This run uses the IHP SG13G2 PDK with a modified .lib file. The gates' delay, capacitance and power values were changed, so the results differ from those of the original IHP SG13G2. The other PDK files (.lef, .gds, wire RC) are unchanged.

`config.mk`:
```
export PLATFORM = ihp-sg13g2
export DESIGN_NAME = register_file_flat
export DESIGN_NICKNAME = d
export VERILOG_FILES = /design/src/rtl/cpu_pkg.sv /design/src/rtl/register_file_if.sv /design/src/rtl/status_register.sv /design/src/rtl/register_file.sv /design/src/flat_wrapper.sv
export SDC_FILE = /design/constraint.sdc
export NUM_CORES = 1
export LEC_CHECK = 0
export BUFFER_PORTS_ARGS = -buffer_cell sg13g2_buf_4
export CORE_ASPECT_RATIO = 2
export CORE_MARGIN = 22
export CORE_UTILIZATION = 45
export DETAILED_ROUTE_END_ITERATION = 10
export LIB_FILES = /design/modified/sg13g2_stdcell_typ_1p20V_25C.lib
export PLACE_DENSITY = 0.68
export SLEW_MARGIN = 20
export SYNTH_ARGS = -nofsm -noshare
export SYNTH_HDL_FRONTEND = slang
export SYNTH_SLANG_ARGS = --single-unit
```
`constraint.sdc`:
```
create_clock -name clk -period 2.23 [get_ports clk]
set_input_delay 0.1115 -clock clk [delete_from_list [all_inputs] [get_ports clk]]
set_output_delay 0.1115 -clock clk [all_outputs]
set_load 0.02 [all_outputs]
```
`src/rtl/cpu_pkg.sv`:
```
// Shared definitions for the 6502 core: register-select codes (also used by
// the ALU operand mux), status bit positions, flag_op codes, reset defaults.
package cpu_pkg;

  // Destination / source register select
  typedef enum logic [2:0] {
    SEL_A     = 3'b000,
    SEL_F     = 3'b001,
    SEL_M     = 3'b010,
    SEL_SP    = 3'b011,
    SEL_X     = 3'b100,
    SEL_Y     = 3'b101,
    SEL_NONE0 = 3'b110,
    SEL_NONE1 = 3'b111
  } reg_sel_e;

  // Explicit flag set/clear instructions
  typedef enum logic [2:0] {
    FOP_NONE = 3'b000,
    FOP_CLC  = 3'b001,
    FOP_SEC  = 3'b010,
    FOP_CLI  = 3'b011,
    FOP_SEI  = 3'b100,
    FOP_CLD  = 3'b101,
    FOP_SED  = 3'b110,
    FOP_CLV  = 3'b111
  } flag_op_e;

  // Status register bit positions: N V 1 B D I Z C
  localparam int unsigned ST_C = 0;
  localparam int unsigned ST_Z = 1;
  localparam int unsigned ST_I = 2;
  localparam int unsigned ST_D = 3;
  localparam int unsigned ST_B = 4;
  localparam int unsigned ST_U = 5;
  localparam int unsigned ST_V = 6;
  localparam int unsigned ST_N = 7;

  // Bit positions of {N,V,Z,C} inside flag_we / alu_flags
  localparam int unsigned FW_C = 0;
  localparam int unsigned FW_Z = 1;
  localparam int unsigned FW_V = 2;
  localparam int unsigned FW_N = 3;

  localparam logic [7:0] SP_RESET_DEFAULT = 8'hFD;
  localparam logic [7:0] F_RESET_DEFAULT  = 8'h24;

  // Bit 5 is hard-wired to 1 and B to 0 in the stored status value;
  // B only exists on the stack image built by the push logic.
  function automatic logic [7:0] fix_status(input logic [7:0] v);
    logic [7:0] r;
    r       = v;
    r[ST_U] = 1'b1;
    r[ST_B] = 1'b0;
    return r;
  endfunction

endpackage

```
`src/rtl/register_file_if.sv`:
```
// Control/data bundle between the core sequencer (master) and the
// architectural register file (slave).
interface register_file_if;
  import cpu_pkg::*;

  logic       hold;
  logic       wr_en;
  reg_sel_e   wr_sel;
  logic       wr_src;
  logic [7:0] alu_result;
  logic [7:0] data_in;
  logic       m_load;
  logic [3:0] flag_we;
  logic [3:0] alu_flags;
  flag_op_e   flag_op;
  logic       sp_inc;
  logic       sp_dec;

  logic [7:0] a;
  logic [7:0] f;
  logic [7:0] m;
  logic [7:0] sp;
  logic [7:0] x;
  logic [7:0] y;

  modport master (
    output hold, wr_en, wr_sel, wr_src, alu_result, data_in, m_load,
           flag_we, alu_flags, flag_op, sp_inc, sp_dec,
    input  a, f, m, sp, x, y
  );

  modport slave (
    input  hold, wr_en, wr_sel, wr_src, alu_result, data_in, m_load,
           flag_we, alu_flags, flag_op, sp_inc, sp_dec,
    output a, f, m, sp, x, y
  );

endinterface

```
`src/rtl/status_register.sv`:
```
// Processor status register F: per-bit priority between a full write
// (PLP/RTI), explicit flag instructions and ALU flag updates.
module status_register
  import cpu_pkg::*;
#(
  parameter logic [7:0] F_RESET = F_RESET_DEFAULT
) (
  input  logic       clk,
  input  logic       rst,
  input  logic       hold,
  input  logic       full_we,
  input  logic [7:0] full_data,
  input  flag_op_e   flag_op,
  input  logic [3:0] flag_we,
  input  logic [3:0] alu_flags,
  output logic [7:0] f
);

  logic [7:0] f_q;
  logic [7:0] f_d;

  // Next status: lowest priority applied first so later stages override
  always_comb begin
    f_d = f_q;
    if (!hold) begin
      if (flag_we[FW_N]) f_d[ST_N] = alu_flags[FW_N];
      if (flag_we[FW_V]) f_d[ST_V] = alu_flags[FW_V];
      if (flag_we[FW_Z]) f_d[ST_Z] = alu_flags[FW_Z];
      if (flag_we[FW_C]) f_d[ST_C] = alu_flags[FW_C];

      case (flag_op)
        FOP_CLC: f_d[ST_C] = 1'b0;
        FOP_SEC: f_d[ST_C] = 1'b1;
        FOP_CLI: f_d[ST_I] = 1'b0;
        FOP_SEI: f_d[ST_I] = 1'b1;
        FOP_CLD: f_d[ST_D] = 1'b0;
        FOP_SED: f_d[ST_D] = 1'b1;
        FOP_CLV: f_d[ST_V] = 1'b0;
        default: ;
      endcase

      if (full_we) f_d = full_data;
    end
    f_d = fix_status(f_d);
  end

  // Status storage with synchronous reset
  always_ff @(posedge clk) begin
    if (rst) f_q <= fix_status(F_RESET);
    else     f_q <= f_d;
  end

  assign f = f_q;

endmodule

```
`src/rtl/register_file.sv`:
```
// Architectural registers A, X, Y, SP, M of the 6502 core plus the status
// register. All outputs come straight from flops; no write bypass.
module register_file
  import cpu_pkg::*;
#(
  parameter logic [7:0] SP_RESET = SP_RESET_DEFAULT,
  parameter logic [7:0] F_RESET  = F_RESET_DEFAULT
) (
  input logic             clk,
  input logic             rst,
  register_file_if.slave  bus
);

  logic [7:0] a_q,  a_d;
  logic [7:0] x_q,  x_d;
  logic [7:0] y_q,  y_d;
  logic [7:0] sp_q, sp_d;
  logic [7:0] m_q,  m_d;
  logic [7:0] wr_data;
  logic       f_full_we;

  assign wr_data   = bus.wr_src ? bus.data_in : bus.alu_result;
  assign f_full_we = bus.wr_en && (bus.wr_sel == SEL_F);

  // Next-state for A/X/Y/SP/M; explicit writes take precedence over
  // m_load and stack-pointer stepping
  always_comb begin
    a_d  = a_q;
    x_d  = x_q;
    y_d  = y_q;
    sp_d = sp_q;
    m_d  = m_q;
    if (!bus.hold) begin
      if (bus.m_load) m_d = bus.data_in;

      // inc and dec together cancel out
      if (bus.sp_inc && !bus.sp_dec)      sp_d = sp_q + 8'd1;
      else if (bus.sp_dec && !bus.sp_inc) sp_d = sp_q - 8'd1;

      if (bus.wr_en) begin
        case (bus.wr_sel)
          SEL_A:   a_d  = wr_data;
          SEL_M:   m_d  = wr_data;
          SEL_SP:  sp_d = wr_data;
          SEL_X:   x_d  = wr_data;
          SEL_Y:   y_d  = wr_data;
          default: ;  // F handled in status_register, 110/111 write nothing
        endcase
      end
    end
  end

  // Register storage; reset discards any write presented in the same cycle
  always_ff @(posedge clk) begin
    if (rst) begin
      a_q  <= 8'h00;
      x_q  <= 8'h00;
      y_q  <= 8'h00;
      m_q  <= 8'h00;
      sp_q <= SP_RESET;
    end else begin
      a_q  <= a_d;
      x_q  <= x_d;
      y_q  <= y_d;
      m_q  <= m_d;
      sp_q <= sp_d;
    end
  end

  status_register #(
    .F_RESET (F_RESET)
  ) u_status (
    .clk       (clk),
    .rst       (rst),
    .hold      (bus.hold),
    .full_we   (f_full_we),
    .full_data (wr_data),
    .flag_op   (bus.flag_op),
    .flag_we   (bus.flag_we),
    .alu_flags (bus.alu_flags),
    .f         (bus.f)
  );

  assign bus.a  = a_q;
  assign bus.x  = x_q;
  assign bus.y  = y_q;
  assign bus.sp = sp_q;
  assign bus.m  = m_q;

endmodule
```
`src/flat_wrapper.sv`:
```
// flat-port wrapper written by rule: the top's interface ports become plain ports
module register_file_flat import cpu_pkg::*;
#(
  parameter logic [7:0] SP_RESET = SP_RESET_DEFAULT,
  parameter logic [7:0] F_RESET  = F_RESET_DEFAULT
)
  (clk, rst, bus_hold, bus_wr_en, bus_wr_sel, bus_wr_src, bus_alu_result, bus_data_in, bus_m_load, bus_flag_we, bus_alu_flags, bus_flag_op, bus_sp_inc, bus_sp_dec, bus_a, bus_f, bus_m, bus_sp, bus_x, bus_y);
  register_file_if bus_i ();
  input logic clk;
  input logic rst;
  input wire logic [$bits(bus_i.hold)-1:0] bus_hold;
  input wire logic [$bits(bus_i.wr_en)-1:0] bus_wr_en;
  input wire logic [$bits(bus_i.wr_sel)-1:0] bus_wr_sel;
  input wire logic [$bits(bus_i.wr_src)-1:0] bus_wr_src;
  input wire logic [$bits(bus_i.alu_result)-1:0] bus_alu_result;
  input wire logic [$bits(bus_i.data_in)-1:0] bus_data_in;
  input wire logic [$bits(bus_i.m_load)-1:0] bus_m_load;
  input wire logic [$bits(bus_i.flag_we)-1:0] bus_flag_we;
  input wire logic [$bits(bus_i.alu_flags)-1:0] bus_alu_flags;
  input wire logic [$bits(bus_i.flag_op)-1:0] bus_flag_op;
  input wire logic [$bits(bus_i.sp_inc)-1:0] bus_sp_inc;
  input wire logic [$bits(bus_i.sp_dec)-1:0] bus_sp_dec;
  output wire logic [$bits(bus_i.a)-1:0] bus_a;
  output wire logic [$bits(bus_i.f)-1:0] bus_f;
  output wire logic [$bits(bus_i.m)-1:0] bus_m;
  output wire logic [$bits(bus_i.sp)-1:0] bus_sp;
  output wire logic [$bits(bus_i.x)-1:0] bus_x;
  output wire logic [$bits(bus_i.y)-1:0] bus_y;
  assign bus_i.hold = bus_hold;
  assign bus_i.wr_en = bus_wr_en;
  assign bus_i.wr_sel = bus_wr_sel;
  assign bus_i.wr_src = bus_wr_src;
  assign bus_i.alu_result = bus_alu_result;
  assign bus_i.data_in = bus_data_in;
  assign bus_i.m_load = bus_m_load;
  assign bus_i.flag_we = bus_flag_we;
  assign bus_i.alu_flags = bus_alu_flags;
  assign bus_i.flag_op = bus_flag_op;
  assign bus_i.sp_inc = bus_sp_inc;
  assign bus_i.sp_dec = bus_sp_dec;
  assign bus_a = bus_i.a;
  assign bus_f = bus_i.f;
  assign bus_m = bus_i.m;
  assign bus_sp = bus_i.sp;
  assign bus_x = bus_i.x;
  assign bus_y = bus_i.y;
  register_file #(.SP_RESET(SP_RESET), .F_RESET(F_RESET)) u_core (.clk(clk), .rst(rst), .bus(bus_i));
endmodule
```
`ihp-sg13g2_excerpts/config.mk`:
```
# From ihp-sg13g2/config.mk (excerpt)
# A value set with ?= is a default, which the design's own settings replace.
export DONT_USE_CELLS += \
sg13g2_lgcp_1 \
sg13g2_sighold \
sg13g2_slgcp_1 \
sg13g2_dfrbp_2
export MIN_ROUTING_LAYER    ?= Metal2
export MAX_ROUTING_LAYER    ?= Metal5
```
`ihp-sg13g2_excerpts/tech.lef`:
```
# From ihp-sg13g2/lef/sg13g2_tech.lef (excerpt)
LAYER Metal2
  TYPE ROUTING ;
  DIRECTION VERTICAL ;
  PITCH 0.48 ;
  WIDTH 0.20 ;
END Metal2
LAYER Metal3
  TYPE ROUTING ;
  DIRECTION HORIZONTAL ;
  PITCH 0.42 ;
  WIDTH 0.20 ;
END Metal3
LAYER Metal4
  TYPE ROUTING ;
  DIRECTION VERTICAL ;
  PITCH 0.48 ;
  WIDTH 0.20 ;
END Metal4
LAYER Metal5
  TYPE ROUTING ;
  DIRECTION HORIZONTAL ;
  PITCH 0.42 ;
  WIDTH 0.20 ;
END Metal5
# From ihp-sg13g2/lef/sg13g2_stdcell.lef (excerpt)
SITE CoreSite
  CLASS CORE ;
  SIZE 0.48 BY 3.78 ;
END CoreSite
```
`ihp-sg13g2_excerpts/setRC.tcl`:
```
# From ihp-sg13g2/setRC.tcl (excerpt)
# Resistance in kohm and capacitance in pF, per um of wire. Final timing uses extracted values instead.
set_layer_rc -layer Metal2 -resistance 2.53519E-03 -capacitance 1.69121E-04
set_layer_rc -layer Metal3 -resistance 1.54329E-03 -capacitance 1.82832E-04
set_layer_rc -layer Metal4 -resistance 6.31424E-04 -capacitance 1.66454E-04
set_layer_rc -layer Metal5 -resistance 6.84051E-04 -capacitance 8.57431E-05
set_wire_rc -signal -resistance 2.07259E-03 -capacitance 1.73072E-04
set_wire_rc -clock -resistance 2.48603E-03 -capacitance 1.44812E-04
```
`ihp-sg13g2_excerpts/modified/cells.lib`:
```
/* modified .lib (not the original values) */
/* An excerpt, not the whole library; the values are the modified ones that the flow read. Cells:
   for some kinds of gate, the type with the most total area after synthesis of run 1. Some cells of
   the worst setup path after layout of run 1 are included. Some of that path's arcs have their
   delay table, with only the index points near the path's slews and loads. Of an arc's conditions,
   only those that set its delay on the path are kept. The other tables are samples, cut to their
   first index points. Everything else is left out. */
/* /design/modified/sg13g2_stdcell_typ_1p20V_25C.lib (modified) */
library (sg13g2_stdcell_typ_1p20V_25C) {
  delay_model : table_lookup;
  capacitive_load_unit (1,pf);
  leakage_power_unit : "1pW";
  time_unit : "1ns";
  voltage_unit : "1V";
  nom_voltage : 1.2;
  power_lut_template (POWER_7x7ds1) {
    variable_1 : input_transition_time;
    variable_2 : total_output_net_capacitance;
  }
  lu_table_template (TIMING_DELAY_7x7ds1) {
    variable_1 : input_net_transition;
    variable_2 : total_output_net_capacitance;
  }
  power_lut_template (passive_POWER_7x1ds1) {
    variable_1 : input_transition_time;
  }
  cell (sg13g2_a21o_1) {
    area : 12.7008;
    pin (X) {
      direction : "output";
      function : "((A1*A2)+B1)";
      timing () {
        related_pin : "A1";
        timing_sense : positive_unate;
        timing_type : combinational;
        when : "!B1";
        cell_fall (TIMING_DELAY_7x7ds1) {
          index_1 ("0.0186, 0.0966");
          index_2 ("0.001, 0.0234, 0.039");
          values ( \
            "0.0681032, 0.115196, 0.14162", \
            "0.0902164, 0.13781, 0.164365" \
          );
        }
      }
    }
    pin (A1) {
      direction : "input";
      capacitance : 0.00369591;
    }
    pin (A2) {
      direction : "input";
      capacitance : 0.00381798;
    }
    pin (B1) {
      direction : "input";
      capacitance : 0.00357902;
    }
  }
  cell (sg13g2_a21oi_1) {
    area : 9.072;
    cell_leakage_power : 127.069;
    pin (Y) {
      direction : "output";
      function : "!((A1*A2)+B1)";
      internal_power () {
        related_pin : "B1";
        rise_power (POWER_7x7ds1) {
          index_1 ("0.0186, 0.0966");
          index_2 ("0.001, 0.0234");
          values ( \
            "0.00220478, 0.00264468", \
            "0.00214634, 0.00240001" \
          );
        }
      }
    }
    pin (A1) {
      direction : "input";
      capacitance : 0.00409893;
    }
    pin (A2) {
      direction : "input";
      capacitance : 0.00414731;
    }
    pin (B1) {
      direction : "input";
      capacitance : 0.00391447;
    }
  }
  cell (sg13g2_a22oi_1) {
    area : 10.8486;
    pin (Y) {
      direction : "output";
      function : "!((A1*A2)+(B1*B2))";
      timing () {
        related_pin : "A1";
        timing_sense : negative_unate;
        timing_type : combinational;
        when : "(A2 * B1)";
        cell_rise (TIMING_DELAY_7x7ds1) {
          index_1 ("0.0186, 0.0966, 0.174");
          index_2 ("0.001, 0.0234");
          values ( \
            "0.0400157, 0.137307", \
            "0.0607007, 0.161953", \
            "0.0730014, 0.182468" \
          );
        }
      }
    }
    pin (A1) {
      direction : "input";
      capacitance : 0.00422091;
    }
    pin (A2) {
      direction : "input";
      capacitance : 0.00421014;
    }
    pin (B1) {
      direction : "input";
      capacitance : 0.0041315;
    }
    pin (B2) {
      direction : "input";
      capacitance : 0.00410093;
    }
  }
  cell (sg13g2_and2_1) {
    area : 9.072;
    cell_leakage_power : 194.03;
    pin (X) {
      direction : "output";
      function : "(A*B)";
      timing () {
        related_pin : "A";
        timing_sense : positive_unate;
        timing_type : combinational;
        cell_rise (TIMING_DELAY_7x7ds1) {
          index_1 ("0.0966, 0.174, 0.3294");
          index_2 ("0.001, 0.0234, 0.039");
          values ( \
            "0.0994721, 0.169927, 0.213991", \
            "0.120807, 0.192097, 0.236388", \
            "0.150961, 0.225197, 0.269241" \
          );
        }
      }
    }
    pin (A) {
      direction : "input";
      capacitance : 0.00259341;
    }
    pin (B) {
      direction : "input";
      capacitance : 0.00258684;
    }
  }
  cell (sg13g2_buf_1) {
    area : 7.2576;
    cell_leakage_power : 122.452;
    pin (X) {
      direction : "output";
      function : "A";
      timing () {
        related_pin : "A";
        timing_sense : positive_unate;
        timing_type : combinational;
        cell_rise (TIMING_DELAY_7x7ds1) {
          index_1 ("0.0186, 0.0966");
          index_2 ("0.001, 0.0234");
          values ( \
            "0.0417488, 0.0968646", \
            "0.0696984, 0.125352" \
          );
        }
      }
    }
    pin (A) {
      direction : "input";
      capacitance : 0.00199178;
    }
  }
  cell (sg13g2_dfrbpq_1) {
    area : 48.9888;
    cell_leakage_power : 1041.45;
    pin (Q) {
      direction : "output";
      function : "IQ";
      timing () {
        related_pin : "CLK";
        timing_sense : non_unate;
        timing_type : rising_edge;
        cell_rise (TIMING_DELAY_7x7ds1) {
          index_1 ("0.0186, 0.0966");
          index_2 ("0.0234, 0.039");
          values ( \
            "0.225987, 0.270169", \
            "0.264896, 0.309197" \
          );
        }
      }
    }
    pin (CLK) {
      direction : "input";
      capacitance : 0.0026312;
      internal_power () {
        rise_power (passive_POWER_7x1ds1) {
          index_1 ("0.0186, 0.0966, 0.174");
          values ( \
            "0.0079537, 0.00767556, 0.00769457" \
          );
        }
      }
    }
    pin (D) {
      direction : "input";
      capacitance : 0.00134864;
    }
    pin (RESET_B) {
      direction : "input";
      capacitance : 0.00483233;
    }
    ff (IQ,IQN) {
      clear : "RESET_B'";
      clocked_on : "CLK";
      next_state : "D";
    }
  }
  cell (sg13g2_inv_1) {
    area : 5.4432;
    cell_leakage_power : 86.9444;
    pin (Y) {
      direction : "output";
      function : "!(A)";
      timing () {
        related_pin : "A";
        timing_sense : negative_unate;
        timing_type : combinational;
        cell_rise (TIMING_DELAY_7x7ds1) {
          index_1 ("0.0186, 0.0966, 0.174");
          index_2 ("0.001, 0.0234");
          values ( \
            "0.0180969, 0.0747093", \
            "0.0350534, 0.112094", \
            "0.0435242, 0.141706" \
          );
        }
      }
    }
    pin (A) {
      direction : "input";
      capacitance : 0.00255203;
    }
  }
  cell (sg13g2_mux2_1) {
    area : 18.144;
    cell_leakage_power : 527.165;
    pin (X) {
      direction : "output";
      function : "(!S*A0)+(S*A1)";
      timing () {
        related_pin : "S";
        timing_sense : negative_unate;
        timing_type : combinational;
        when : "(A0 * !A1)";
        cell_fall (TIMING_DELAY_7x7ds1) {
          index_1 ("0.0186, 0.0966");
          index_2 ("0.001, 0.0234, 0.039");
          values ( \
            "0.115044, 0.169888, 0.199873", \
            "0.142753, 0.197538, 0.227624" \
          );
        }
      }
    }
    pin (A0) {
      direction : "input";
      capacitance : 0.00300299;
    }
    pin (A1) {
      direction : "input";
      capacitance : 0.00311538;
    }
    pin (S) {
      direction : "input";
      capacitance : 0.00545433;
    }
  }
  cell (sg13g2_nand3_1) {
    area : 9.072;
    pin (Y) {
      direction : "output";
      function : "!(A*B*C)";
      timing () {
        related_pin : "C";
        timing_sense : negative_unate;
        timing_type : combinational;
        cell_fall (TIMING_DELAY_7x7ds1) {
          index_1 ("0.0186, 0.0966, 0.174");
          index_2 ("0.0234, 0.039");
          values ( \
            "0.15016, 0.222646", \
            "0.174535, 0.247409", \
            "0.195143, 0.268977" \
          );
        }
      }
    }
    pin (A) {
      direction : "input";
      capacitance : 0.00267819;
    }
    pin (B) {
      direction : "input";
      capacitance : 0.00279883;
    }
    pin (C) {
      direction : "input";
      capacitance : 0.00277063;
    }
  }
  cell (sg13g2_nand3b_1) {
    area : 12.7008;
    cell_leakage_power : 291.917;
    pin (Y) {
      direction : "output";
      function : "!(!A_N*B*C)";
    }
    pin (A_N) {
      direction : "input";
      capacitance : 0.00206698;
    }
    pin (B) {
      direction : "input";
      capacitance : 0.00276497;
    }
    pin (C) {
      direction : "input";
      capacitance : 0.00278055;
    }
  }
  cell (sg13g2_nor2_1) {
    area : 7.2576;
    cell_leakage_power : 87.8989;
    pin (Y) {
      direction : "output";
      function : "!(A+B)";
      timing () {
        related_pin : "A";
        timing_sense : negative_unate;
        timing_type : combinational;
        cell_rise (TIMING_DELAY_7x7ds1) {
          index_1 ("0.0186, 0.0966, 0.174");
          index_2 ("0.001, 0.0234, 0.039");
          values ( \
            "0.0276856, 0.114125, 0.173379", \
            "0.043303, 0.134666, 0.19412", \
            "0.0517889, 0.152589, 0.212801" \
          );
        }
      }
      internal_power () {
        related_pin : "B";
        rise_power (POWER_7x7ds1) {
          index_1 ("0.0186, 0.0966");
          index_2 ("0.001, 0.0234");
          values ( \
            "0.0013741, 0.00163111", \
            "0.00132278, 0.0014753" \
          );
        }
      }
    }
    pin (A) {
      direction : "input";
      capacitance : 0.00352719;
    }
    pin (B) {
      direction : "input";
      capacitance : 0.00338611;
    }
  }
  cell (sg13g2_o21ai_1) {
    area : 9.072;
    cell_leakage_power : 200.091;
    pin (Y) {
      direction : "output";
      function : "!((A1+A2)*B1)";
      timing () {
        related_pin : "A1";
        timing_sense : negative_unate;
        timing_type : combinational;
        cell_rise (TIMING_DELAY_7x7ds1) {
          index_1 ("0.0186, 0.0966, 0.174");
          index_2 ("0.001, 0.0234, 0.039");
          values ( \
            "0.0601573, 0.201264, 0.297886", \
            "0.0858135, 0.230429, 0.327305", \
            "0.102496, 0.255389, 0.352619" \
          );
        }
      }
    }
    pin (A1) {
      direction : "input";
      capacitance : 0.00424815;
    }
    pin (A2) {
      direction : "input";
      capacitance : 0.00420916;
    }
    pin (B1) {
      direction : "input";
      capacitance : 0.00404413;
    }
  }
  cell (sg13g2_or2_1) {
    area : 9.072;
    cell_leakage_power : 186.13;
    pin (X) {
      direction : "output";
      function : "(A+B)";
      timing () {
        related_pin : "A";
        timing_sense : positive_unate;
        timing_type : combinational;
        cell_rise (TIMING_DELAY_7x7ds1) {
          index_1 ("0.0186, 0.0966, 0.174");
          index_2 ("0.001, 0.0234");
          values ( \
            "0.035511, 0.0770748", \
            "0.0589242, 0.100818", \
            "0.0740231, 0.116464" \
          );
        }
      }
    }
    pin (A) {
      direction : "input";
      capacitance : 0.00303656;
    }
    pin (B) {
      direction : "input";
      capacitance : 0.00282546;
    }
  }
  cell (sg13g2_tiehi) {
    area : 7.2576;
    cell_leakage_power : 62.7114;
    pin (L_HI) {
      direction : "output";
      function : "1";
    }
  }
  cell (sg13g2_xnor2_1) {
    area : 14.5152;
    cell_leakage_power : 409.011;
    pin (Y) {
      direction : "output";
      function : "!(A^B)";
      timing () {
        related_pin : "A";
        timing_sense : non_unate;
        timing_type : combinational;
        cell_rise (TIMING_DELAY_7x7ds1) {
          index_1 ("0.0186, 0.0966, 0.174");
          index_2 ("0.001, 0.0234, 0.039");
          values ( \
            "0.0446048, 0.15286, 0.226605", \
            "0.067189, 0.179238, 0.253281", \
            "0.0812187, 0.202021, 0.276703" \
          );
        }
      }
    }
    pin (A) {
      direction : "input";
      capacitance : 0.00618397;
    }
    pin (B) {
      direction : "input";
      capacitance : 0.00559714;
    }
  }
}
```
# results with the modified .lib
The excerpt's cells in the synthesized netlist of run 1.
Instances and area: dfrbpq_1 (count 46, area of all instances 2253.5 um^2); nor2_1 (count 66, area of all instances 479.0 um^2); a21oi_1 (count 29, area of all instances 263.1 um^2); mux2_1 (count 14, area of all instances 254.0 um^2); o21ai_1 (count 25, area of all instances 226.8 um^2); nand3b_1 (count 15, area of all instances 190.5 um^2); buf_1 (count 15, area of all instances 108.9 um^2); nand3_1 (count 11, area of all instances 99.8 um^2); or2_1 (count 8, area of all instances 72.6 um^2); inv_1 (count 12, area of all instances 65.3 um^2); a22oi_1 (count 6, area of all instances 65.1 um^2); a21o_1 (count 5, area of all instances 63.5 um^2); and2_1 (count 4, area of all instances 36.3 um^2); xnor2_1 (count 1, area of all instances 14.5 um^2); tiehi (count 1, area of all instances 7.3 um^2); types not in the excerpt (19) (count 75, area of all instances 754.8 um^2); all cells (count 333, area of all instances 4954.9 um^2).

Slew, load and delay along the final worst setup path of run 1. Loads are pin plus wire capacitance. Wire resistance can move a delay away from a plain table lookup.

Path type: flip-flop to flip-flop. Launch clock arrival: 0.1387 ns.

Arc by arc: dfrbpq_1 (arc CLK->Q, transitions rise->rise, wire delay to the input 0.0000 ns, input slew 0.0231 ns, fanout 6, output load 0.0361 pF, cell delay 0.2640 ns); and2_1 (arc A->X, transitions rise->rise, wire delay to the input 0.0003 ns, input slew 0.1545 ns, fanout 2, output load 0.0100 pF, cell delay 0.1439 ns); nand3_1 (arc C->Y, transitions rise->fall, wire delay to the input 0.0000 ns, input slew 0.0556 ns, fanout 5, output load 0.0241 pF, cell delay 0.1649 ns); a22oi_1 (arc A1->Y, transitions fall->rise, wire delay to the input 0.0003 ns, input slew 0.1709 ns, fanout 1, output load 0.0103 pF, cell delay 0.1177 ns); mux2_1 (arc S->X, transitions rise->fall, wire delay to the input 0.0001 ns, input slew 0.0919 ns, fanout 1, output load 0.0064 pF, cell delay 0.1542 ns); a21o_1 (arc A1->X, transitions fall->fall, wire delay to the input 0.0001 ns, input slew 0.0363 ns, fanout 1, output load 0.0026 pF, cell delay 0.0765 ns).

Arrival time: 1.0606 ns. Required time: 2.2573 ns. Slack: 1.1967 ns.

# results with the modified .lib
==> impl_metrics.csv, run 1 <==
group,metric,value,unit
status,status,"finished clean",
synthesis,muxShareOfSynthArea,0.0513,
worst_setup_path,ff2ff_setup_slack,1200,ps
worst_setup_path,cp_max_fo,6,
routing,ant_nets,0,
power_and_ir_drop,power.density,241,nW/um2
synthesis,synth_area,4960,um2
floorplan,fp.coreArea,10900,um2
flow_run,max_cap_violations,0,
routing,detail_route.iter0.violations,141,
synthesis,synth_comb_area_leader,"simple AND/OR/NAND/NOR gates",
worst_setup_path,required,2260,ps
timing,tns,0,ps
routing,wl_metal2,7500,um
floorplan,dieArea,22700,um2
clock_network,h-tree-depth,3,
synthesis,ys_types,34,
timing,max_freq,0.968,GHz
routing,dr_wl_metal4,335,um
synthesis,synth_warnings,1,
floorplan,io-pin-count,86,
timing,hold_violations,0,
global_route,grt_max_degree,9,
timing,drv_fanout,0,
placement,routabilityCongestion,0.544,
timing,maxSlewViolCount,0,
global_route,gr-total-overflow,0,
timing,fin_skew,3.24,ps
global_route,antenna_found_initial,0,
clock_network,root_buffer,"buf_8",
clock_network,path_clk_slew,30,ps
power_and_ir_drop,p_leak,362,nW
routing,dr.pass1.iters,4,
final_layout,layout.nets,511,
synthesis,synth_flop_cell,"dfrbpq_1",
floorplan,taps,0,
worst_setup_path,cp.arrival,1060,ps
power_and_ir_drop,clockPowerShare,0.332,
worst_setup_path,r2r_end,"u_core.bus.sp[5]$_SDFFE_PP1N_",
placement,place_area,6440,um2
clock_network,tritoncts,"built",
clock_network,cts_buffers,9,
min_path,worstHoldPathCells,2,
final_layout,area_growth,34.6,%
synthesis,yosysTopAreaCell,"dfrbpq_1",
clock_network,cts-hold-fix-buffers,0,
power_and_ir_drop,vdd_ir_drop_max,3640,uV
synthesis,yosys.area_share.xor_xnor,0.00586,
worst_setup_path,criticalPathCategory,"flop to flop",
timing,slew_headroom,0.807,
min_path,hp-class,"primary input to flop",
placement,io_buffers,83,
routing,drt_wl_total,12300,um
floorplan,fp.dieH,192,um
synthesis,synth_simple_gate_area_frac,0.295,
power_and_ir_drop,internal-power,1.26,mW
routing,avgRoutedWirePerCell,26.0,um
timing,whs,110,ps
synthesis,syn_area_per_cell,14.9,um2
final_layout,diodes,0,
power_and_ir_drop,p_sw_frac,0.215,
worst_setup_path,reg2reg_from,"u_core.bus.sp[0]$_SDFFE_PP1N_",
routing,routed-wl-metal3,4470,um
timing,fin_crit_sh,0.463,
final_layout,most-common-layout-cells,"buf_4 (83), nor2_1 (66), tiehi (47), dfrbpq_1 (46)",
clock_network,clk_latency,140,ps
routing,vias_per_cell,5.72,
synthesis,synth_top_cell_area_share,0.455,
power_and_ir_drop,combPwrFrac,0.150,
synthesis,synth_seq_cells,46,
final_layout,mostFrequentLayoutCell,"buf_4",
clock_network,clockBufferDepth,2,
placement,hpwl,10100,um
final_layout,final_area,6670,um2
floorplan,rows,39,
clock_network,post-cts-setup-buffers,0,
worst_setup_path,reg2regPathDepth,5,
min_path,hp-start,"rst",
power_and_ir_drop,p_seq_frac,0.518,
final_layout,drive_above_1_share,0.203,
timing,finalSetupViolCount,0,
clock_network,cts_sinks,46,
global_route,grt_pass1_vias,2706,
worst_setup_path,critPathCaptureType,"flop",
min_path,holdPathEnd,"u_core.u_status.f[7]$_SDFFE_PP0P_",
floorplan,die_w,118,um
floorplan,initial_core_util,0.455,
timing,rsz0062_at_grt,"false",
routing,vias,2704,
timing,period_minus_slack,1030,ps
clock_network,post_cts_resized,0,
timing,tightest_slew,484,ps
global_route,track_usage,0.0789,
synthesis,syn_inst,333,
global_route,grt_first_pass_wirelength,18700,um
synthesis,synth-compound-area-share,0.134,
power_and_ir_drop,p_sw,0.345,mW
routing,route.detailed.drc,0,
synthesis,synth_area_leaders,"dfrbpq_1 (45%), nor2_1 (9.7%), a21oi_1 (5.3%)",
synthesis,ys_seq_area_frac,0.455,
worst_setup_path,cp-start-kind,"flop",
==> sequential cells by signal (all words and copies together) (netlist names) <==
signal             cells
u_core.bus.m           8
u_core.bus.y           8
u_core.bus.a           8
u_core.bus.x           8
u_core.bus.sp          8
u_core.u_status.f      6
==> critical path, cell delays in order, from the launching register on <==
cell and delay (ps):
dfrbpq_1 260, and2_1 140, nand3_1 160, a22oi_1 120
mux2_1 150, a21o_1 80
==> synthesized netlist by cell type, drive strengths merged, types with 2 or more instances <==
master	count
nor2	66
dfrbpq	46
a21oi	30
nor3	29
o21ai	25
buf	23
nand3b	15
mux2	14
inv	12
nand2b	11
nand3	11
nand2	8
or2	8
a22oi	6
nor2b	6
a21o	5
and2	4
a221oi	2
nand4	2
or3	2
or4	2
==> cell families (layout without fill, tap and decap cells) <==
group           count (synthesis)  after routing
compound gates                 68             68
simple gates                  166            166
other cells                     2             48
flops                          46             46
buf+inv                        35            129
xor+xnor                        2              2
mux                            14             14
==> area by class of cell <==
class	count	area [um2]
clock inverter	2	10.9
timing repair buffer	106	1370
inverter	12	65.3
clock buffer	9	212
tie	48	348
sequential	46	2250
multi-input combinational	250	2410
fill	603	4230
==> power by group through the flow <==
stage | logic (mW) | clock network [mW] | registers (mW)
5_1_grt | 0.263 | 0.578 | 0.837
3_5_place_dp | 0.240 | 0 | 0.840
2_1_floorplan | 0.109 | 0 | 0.853
4_1_cts | 0.241 | 0.546 | 0.835
6_report | 0.241 | 0.535 | 0.834
3_3_place_gp | 0.237 | 0 | 0.840
==> per-stage QoR <==
step	power, mW	instances	worst slack [ps]	util
floorplan	0.962	379	1270	-
global placement	1.08	462	1220	0.591
detailed placement	1.08	462	1210	0.591
CTS	1.62	473	1190	0.612
global route	1.68	473	1120	0.612
finish	1.61	473	1200	0.612
==> how the worst max path moves through the flow <==
stage	start	endpoint	slack [ps]	depth (start not counted)
2_1_floorplan	u_core.bus.sp[0]$_SDFFE_PP1N_	u_core.bus.sp[7]$_SDFFE_PP1N_	1270	5
3_3_place_gp	u_core.bus.sp[0]$_SDFFE_PP1N_	u_core.bus.sp[5]$_SDFFE_PP1N_	1220	5
3_5_place_dp	u_core.bus.sp[0]$_SDFFE_PP1N_	u_core.bus.sp[6]$_SDFFE_PP1N_	1210	5
4_1_cts	u_core.bus.sp[0]$_SDFFE_PP1N_	u_core.bus.sp[6]$_SDFFE_PP1N_	1190	5
5_1_grt	u_core.bus.sp[0]$_SDFFE_PP1N_	u_core.bus.sp[5]$_SDFFE_PP1N_	1120	5
6_report	u_core.bus.sp[0]$_SDFFE_PP1N_	u_core.bus.sp[5]$_SDFFE_PP1N_	1200	5
==> layer usage <==
metal	GRT usage	vias up	share of wire
Metal4	0.00256	0	0.027
Metal2	0.232	1234	0.61
Metal1	-	1411	-
Metal3	0.0996	59	0.36
Metal5	0	-	0
Note: power is estimated with default switching activity, not from simulation.
==> run 2, diff against run 1 <==
Settings changed: ABC_AREA from default to 1, PLACE_DENSITY 0.68 to 0.7.
Clock period 2.23 ns to 0.85 ns, I/O delays scaled along.
# results with the modified .lib
==> run 2 against run 1 <==
Compared with the run above:
- clock skew down 2.7 ps
- power increased to 2.7 times the previous value
- count of clock-buffer cells in the layout grew 5
- maximum frequency increased by 30%
- routed wire length fell by 4.5%
- global-route usage shrank 0.20 points
- critical path type unchanged
- largest cell class is now flip-flops and latches
- largest power group unchanged
==> impl_metrics.csv, run 2 <==
group,metric,value,unit
min_path,hp-class,"primary input to flop",
worst_setup_path,crit_slowest_cell,"dfrbpq_2",
clock_network,clockBufferDepth,2,
worst_setup_path,crit_family,"simple AND/OR/NAND/NOR gates",
global_route,use_metal3,0.0978,
clock_network,clk_latency,140,ps
final_layout,final_area,6830,um2
final_layout,mostFrequentLayoutCell,"buf_4",
worst_setup_path,path_buf_inv,1,
flow_run,max_cap_violations,0,
worst_setup_path,criticalPathCategory,"flop to flop",
routing,dr.pass1.iters,4,
timing,maxSlewViolCount,0,
routing,detail_route.iter0.violations,129,
final_layout,diodes,0,
routing,vias,2650,
worst_setup_path,cp_max_fo,5,
synthesis,synth_area,4950,um2
timing,fin_crit_sh,0.938,
synthesis,syn_inst,347,
global_route,busiest_layer,"Metal2",
final_layout,layout.nets,544,
worst_setup_path,cp.arrival,820,ps
synthesis,synth_warnings,1,
final_layout,final_core_util,0.627,
timing,rsz0062_at_grt,"true",
synthesis,synth_flop_cell,"dfrbpq_1",
worst_setup_path,required,870,ps
routing,avgRoutedWirePerCell,23.0,um
timing,period_minus_slack,797,ps
final_layout,most-common-layout-cells,"buf_4 (85), a21oi_1 (62), tiehi (47), inv_1 (44), dfrbpq_1 (42)",
synthesis,syn_area_per_cell,14.3,um2
worst_setup_path,crit_top_cell,"nand2_1",
routing,vias_per_cell,5.19,
floorplan,fp.coreArea,10900,um2
power_and_ir_drop,power.density,647,nW/um2
clock_network,path_clk_slew,30,ps
placement,routabilityCongestion,0.536,
floorplan,dieArea,22700,um2
global_route,grt_first_pass_wirelength,18500,um
synthesis,yosys-top-cells-count,"a21oi_1 (62), dfrbpq_1 (46), inv_1 (43)",
routing,ant_nets,0,
synthesis,ys_seq_area_frac,0.455,
routing,drt_wl_total,11800,um
clock_network,cts_buffers,9,
placement,place_area,6550,um2
floorplan,initial_core_util,0.454,
final_layout,area_growth,38.0,%
clock_network,root_buffer,"buf_8",
global_route,track_usage,0.0769,
global_route,grt_pass1_vias,2741,
placement,dp_slack,29.0,ps
timing,fin_skew,0.573,ps
timing,tightest_slew,207,ps
floorplan,die_w,118,um
clock_network,cts_sinks,46,
timing,timing.final.ws_setup,52.5,ps
clock_network,h-tree-depth,3,
floorplan,rows,39,
synthesis,ys_types,31,
power_and_ir_drop,p_leak,343,nW
worst_setup_path,cp-start-kind,"flop",
timing,max_freq,1.25,GHz
global_route,grt.metal2_usage,0.223,
timing,slew_headroom,0.918,
worst_setup_path,path_cells,"inv_1 > nand3_1 > nand2_1 > nand2_2 > nor2b_2 > xnor2_1 > nand2_1 > nand2b_1 > nand2_1",
routing,route.detailed.drc,0,
status,status,"finished clean",
timing,finalSetupViolCount,0,
floorplan,fp.dieH,192,um
power_and_ir_drop,power,4.42,mW
placement,hpwl,9700,um
placement,io_buffers,83,
worst_setup_path,slowest_delay,210,ps
worst_setup_path,critPathCaptureType,"flop",
timing,hold_violations,0,
global_route,gr-usage-metal4,0.00429,
global_route,gr-total-overflow,0,
clock_network,tritoncts,"built",
floorplan,taps,0,
floorplan,io-pin-count,86,
timing,drv_fanout,0,
synthesis,synth_seq_cells,46,
final_layout,drive_above_1_share,0.250,
synthesis,synth.most_common_cell,"a21oi_1",
synthesis,yosysTopAreaCell,"dfrbpq_1",
synthesis,synth_top_cell_area_share,0.455,
global_route,grt_max_degree,9,
power_and_ir_drop,vdd_ir_drop_max,6980,uV
synthesis,synth_area_leaders,"dfrbpq_1 (46%), a21oi_1 (11%), o21ai_1 (7.3%)",
global_route,antenna_found_initial,0,
## run 2: what timing repair did
item | 4_1_cts | 5_1_grt
setup endpoints to repair | 0 | 5
hold buffers | 0 | 0
setup buffers | 0 | 1
gates resized for setup | 0 | 6
## run 2: path summary, 6_finish.rpt
kind | from | to | slack [ps] | cells after the start
max | u_core.bus.sp[2]$_SDFFE_PP1N_ | u_core.bus.sp[5]$_SDFFE_PP1N_ | 50 | 9
min | rst | u_core.u_status.f[0]$_SDFFE_PP0P_ | 40 | 2
max reg2reg | u_core.bus.sp[2]$_SDFFE_PP1N_ | u_core.bus.sp[5]$_SDFFE_PP1N_ | 50 | 9
min reg2reg | u_core.bus.y[7]$_SDFFE_PP0P_ | u_core.bus.y[7]$_SDFFE_PP0P_ | 270 | 2
## run 2: through the flow
step,cells,hold WS (ps),setup TNS [ps]
after global routing,511,28.5,-13.3
after floorplan,393,164,0
after detailed placement,494,187,0
after CTS,510,36.2,0
after global placement,494,185,0
final,511,42.6,0
## run 2: cell type report
type | instances | area [um2]
repair buffers | 121 | 1520
clock buffers | 14 | 249
multi-input cells | 232 | 2160
clock inverters | 2 | 10.9
inverters | 48 | 283
fillers | 638 | 4060
tie cells | 48 | 348
flip-flops and latches | 46 | 2260
## run 2: where the power goes
| part | internal (mW) | total [mW] | switching [mW] |
|---|---|---|---|
| clock | 0.953 | 1.49 | 0.533 |
| combinational | 0.318 | 0.723 | 0.405 |
| sequential | 2.17 | 2.21 | 0.0432 |
| total | 3.44 | 4.42 | 0.981 |
## run 2: cell families after synthesis
group / Yosys count / synth area share
muxes: 5 / 0.0194
buffers and inverters: 67 / 0.107
AOI/OAI and AO/OA: 107 / 0.199
other: 2 / 0.00293
DFF: 46 / 0.455
and+or+nand+nor: 115 / 0.202
xor gates and xnor gates: 5 / 0.0147
## run 2: layer usage
metal	vias to the layer above	part of all wire	routed length (um)
Metal2	1141	0.57	6690
Metal1	1455	-	-
Metal3	54	0.38	4450
Metal5	-	0	0
Metal4	0	0.052	614
==> run 3, diff against run 2 <==
Settings changed: CTS_BUF_LIST from default to sg13g2_buf_8, TNS_END_PERCENT from default to 10.
# results with the modified .lib
==> run 3 against run 2 <==
Compared with the run above:
- final area is 0.13% lower
- global-route usage is essentially flat
- routed wire length increased by 0.17%
- die area unchanged
- setup slack worse by 2.8 ps
- maximum frequency is 0.35% lower
- non-clock buffer count is the same
- largest power group unchanged
==> impl_metrics.csv, run 3 (synthesis gave the netlist of run 2 again) <==
group,metric,value,unit
timing,max_freq,1.25,GHz
power_and_ir_drop,power.density,640,nW/um2
floorplan,fp.dieH,192,um
timing,maxSlewViolCount,0,
clock_network,root_buffer,"buf_8",
final_layout,final_area,6820,um2
power_and_ir_drop,combPwrFrac,0.166,
placement,io_buffers,83,
clock_network,cts_sinks,46,
final_layout,layout.nets,544,
global_route,grt_first_pass_wirelength,18500,um
power_and_ir_drop,clockPowerShare,0.328,
final_layout,area_growth,37.9,%
timing,tns,0,ps
global_route,grt_max_degree,9,
final_layout,mostFrequentLayoutCell,"buf_4",
flow_run,max_cap_violations,0,
clock_network,clk_latency,140,ps
min_path,hp-class,"primary input to flop",
timing,fin_skew,1.54,ps
worst_setup_path,cp_max_fo,5,
worst_setup_path,crit_family,"simple AND/OR/NAND/NOR gates",
worst_setup_path,crit_slowest_cell,"dfrbpq_2",
power_and_ir_drop,vdd_ir_drop_max,6980,uV
global_route,antenna_found_initial,0,
worst_setup_path,path_cells,"inv_1 > nand3_1 > nand2_1 > nand2_2 > nor2b_2 > xnor2_1 > nand2_1 > nand2b_1 > nand2_1",
worst_setup_path,cp.arrival,820,ps
floorplan,io-pin-count,86,
power_and_ir_drop,p_seq_frac,0.506,
worst_setup_path,cp-start-kind,"flop",
status,status,"finished clean",
clock_network,cts-hold-fix-buffers,0,
worst_setup_path,path_buf_inv,1,
timing,fin_crit_sh,0.942,
worst_setup_path,slowest_delay,210,ps
timing,finalSetupViolCount,0,
final_layout,drive_above_1_share,0.250,
clock_network,path_clk_slew,30,ps
routing,vias,2676,
placement,place_area,6550,um2
power_and_ir_drop,p_leak,344,nW
routing,vias_per_cell,5.24,
floorplan,dieArea,22700,um2
final_layout,diodes,0,
floorplan,rows,39,
worst_setup_path,critPathCaptureType,"flop",
timing,rsz0062_at_grt,"true",
routing,drt_wl_total,11800,um
timing,timing.final.ws_setup,49.7,ps
routing,route.detailed.drc,0,
routing,detail_route.iter0.violations,149,
floorplan,initial_core_util,0.454,
timing,tightest_slew,199,ps
clock_network,h-tree-depth,3,
worst_setup_path,criticalPathCategory,"flop to flop",
power_and_ir_drop,p_sw,0.986,mW
clock_network,cts_buffers,9,
routing,ant_nets,0,
routing,dr.pass1.iters,6,
final_layout,final_core_util,0.626,
routing,avgRoutedWirePerCell,23.0,um
timing,slew_headroom,0.921,
clock_network,clockBufferDepth,2,
final_layout,most-common-layout-cells,"buf_4 (85), a21oi_1 (62), inv_1 (49), tiehi (47), dfrbpq_1 (42)",
floorplan,die_w,118,um
power_and_ir_drop,internal-power,3.38,mW
timing,hold_violations,0,
worst_setup_path,crit_top_cell,"nand2_1",
power_and_ir_drop,p_sw_frac,0.226,
floorplan,fp.coreArea,10900,um2
timing,drv_fanout,0,
floorplan,taps,0,
timing,period_minus_slack,800,ps
global_route,gr-total-overflow,0,
placement,routabilityCongestion,0.536,
placement,hpwl,9700,um
global_route,grt_pass1_vias,2747,
clock_network,tritoncts,"built",
global_route,track_usage,0.0770,
worst_setup_path,required,870,ps
placement,dp_slack,29.0,ps
-- run 3: cell count changes in the layout (fill, tap and decap cells not counted) --
cell,change
inv_1,+5
buf_1,-5
-- run 3: layer usage --
metal / global-route usage / wire (um) / vias up
Metal1: - / - / 1456
Metal2: 0.223 / 6810 / 1171
Metal4: 0.00429 / 444 / 2
Metal5: 0 / 3 / -
Metal3: 0.0978 / 4520 / 47
-- run 3: metrics by stage --
step                      cells  total power, mW  hold WS [ps]
final                       511             4.37          41.0
after global routing        511             4.57          29.1
after CTS                   510             4.39          36.0
after detailed placement    494             2.94           187
after global placement      494             2.93           185
after floorplan             393             2.61           164
-- run 3: path summary, 6_finish.rpt --
check | depth (start not counted) | endpoint | from | slack [ps]
worst max-delay path | 9 | u_core.bus.sp[5]$_SDFFE_PP1N_ | u_core.bus.sp[2]$_SDFFE_PP1N_ | 50
worst min-delay path | 2 | u_core.u_status.f[0]$_SDFFE_PP0P_ | rst | 40
worst max register to register | 9 | u_core.bus.sp[5]$_SDFFE_PP1N_ | u_core.bus.sp[2]$_SDFFE_PP1N_ | 50
worst min register to register | 2 | u_core.bus.x[1]$_SDFFE_PP0P_ | u_core.bus.x[1]$_SDFFE_PP0P_ | 270
-- run 3: layout make-up --
class / instances / area (um2)
clock buffer: 9 / 212
clock inverter: 7 / 38.1
fill: 637 / 4070
inverter: 48 / 283
multi-input combinational: 232 / 2160
sequential: 46 / 2260
tie: 48 / 348
timing repair buffer: 121 / 1520
-- run 3: power groups by stage --
stage | clock network [mW] | registers, mW | logic (mW)
floorplan | 0 | 2.26 | 0.345
global placement | 0 | 2.22 | 0.705
detailed placement | 0 | 2.22 | 0.716
CTS | 1.46 | 2.21 | 0.719
global route | 1.55 | 2.22 | 0.797
finish | 1.43 | 2.21 | 0.723
-- run 3: repair_timing --
item / in CTS / in global routing
setup buffers: 0 / 1
endpoints found under the setup margin: 0 / 5
resized for setup: 0 / 6
hold endpoints to repair: 0 / 0
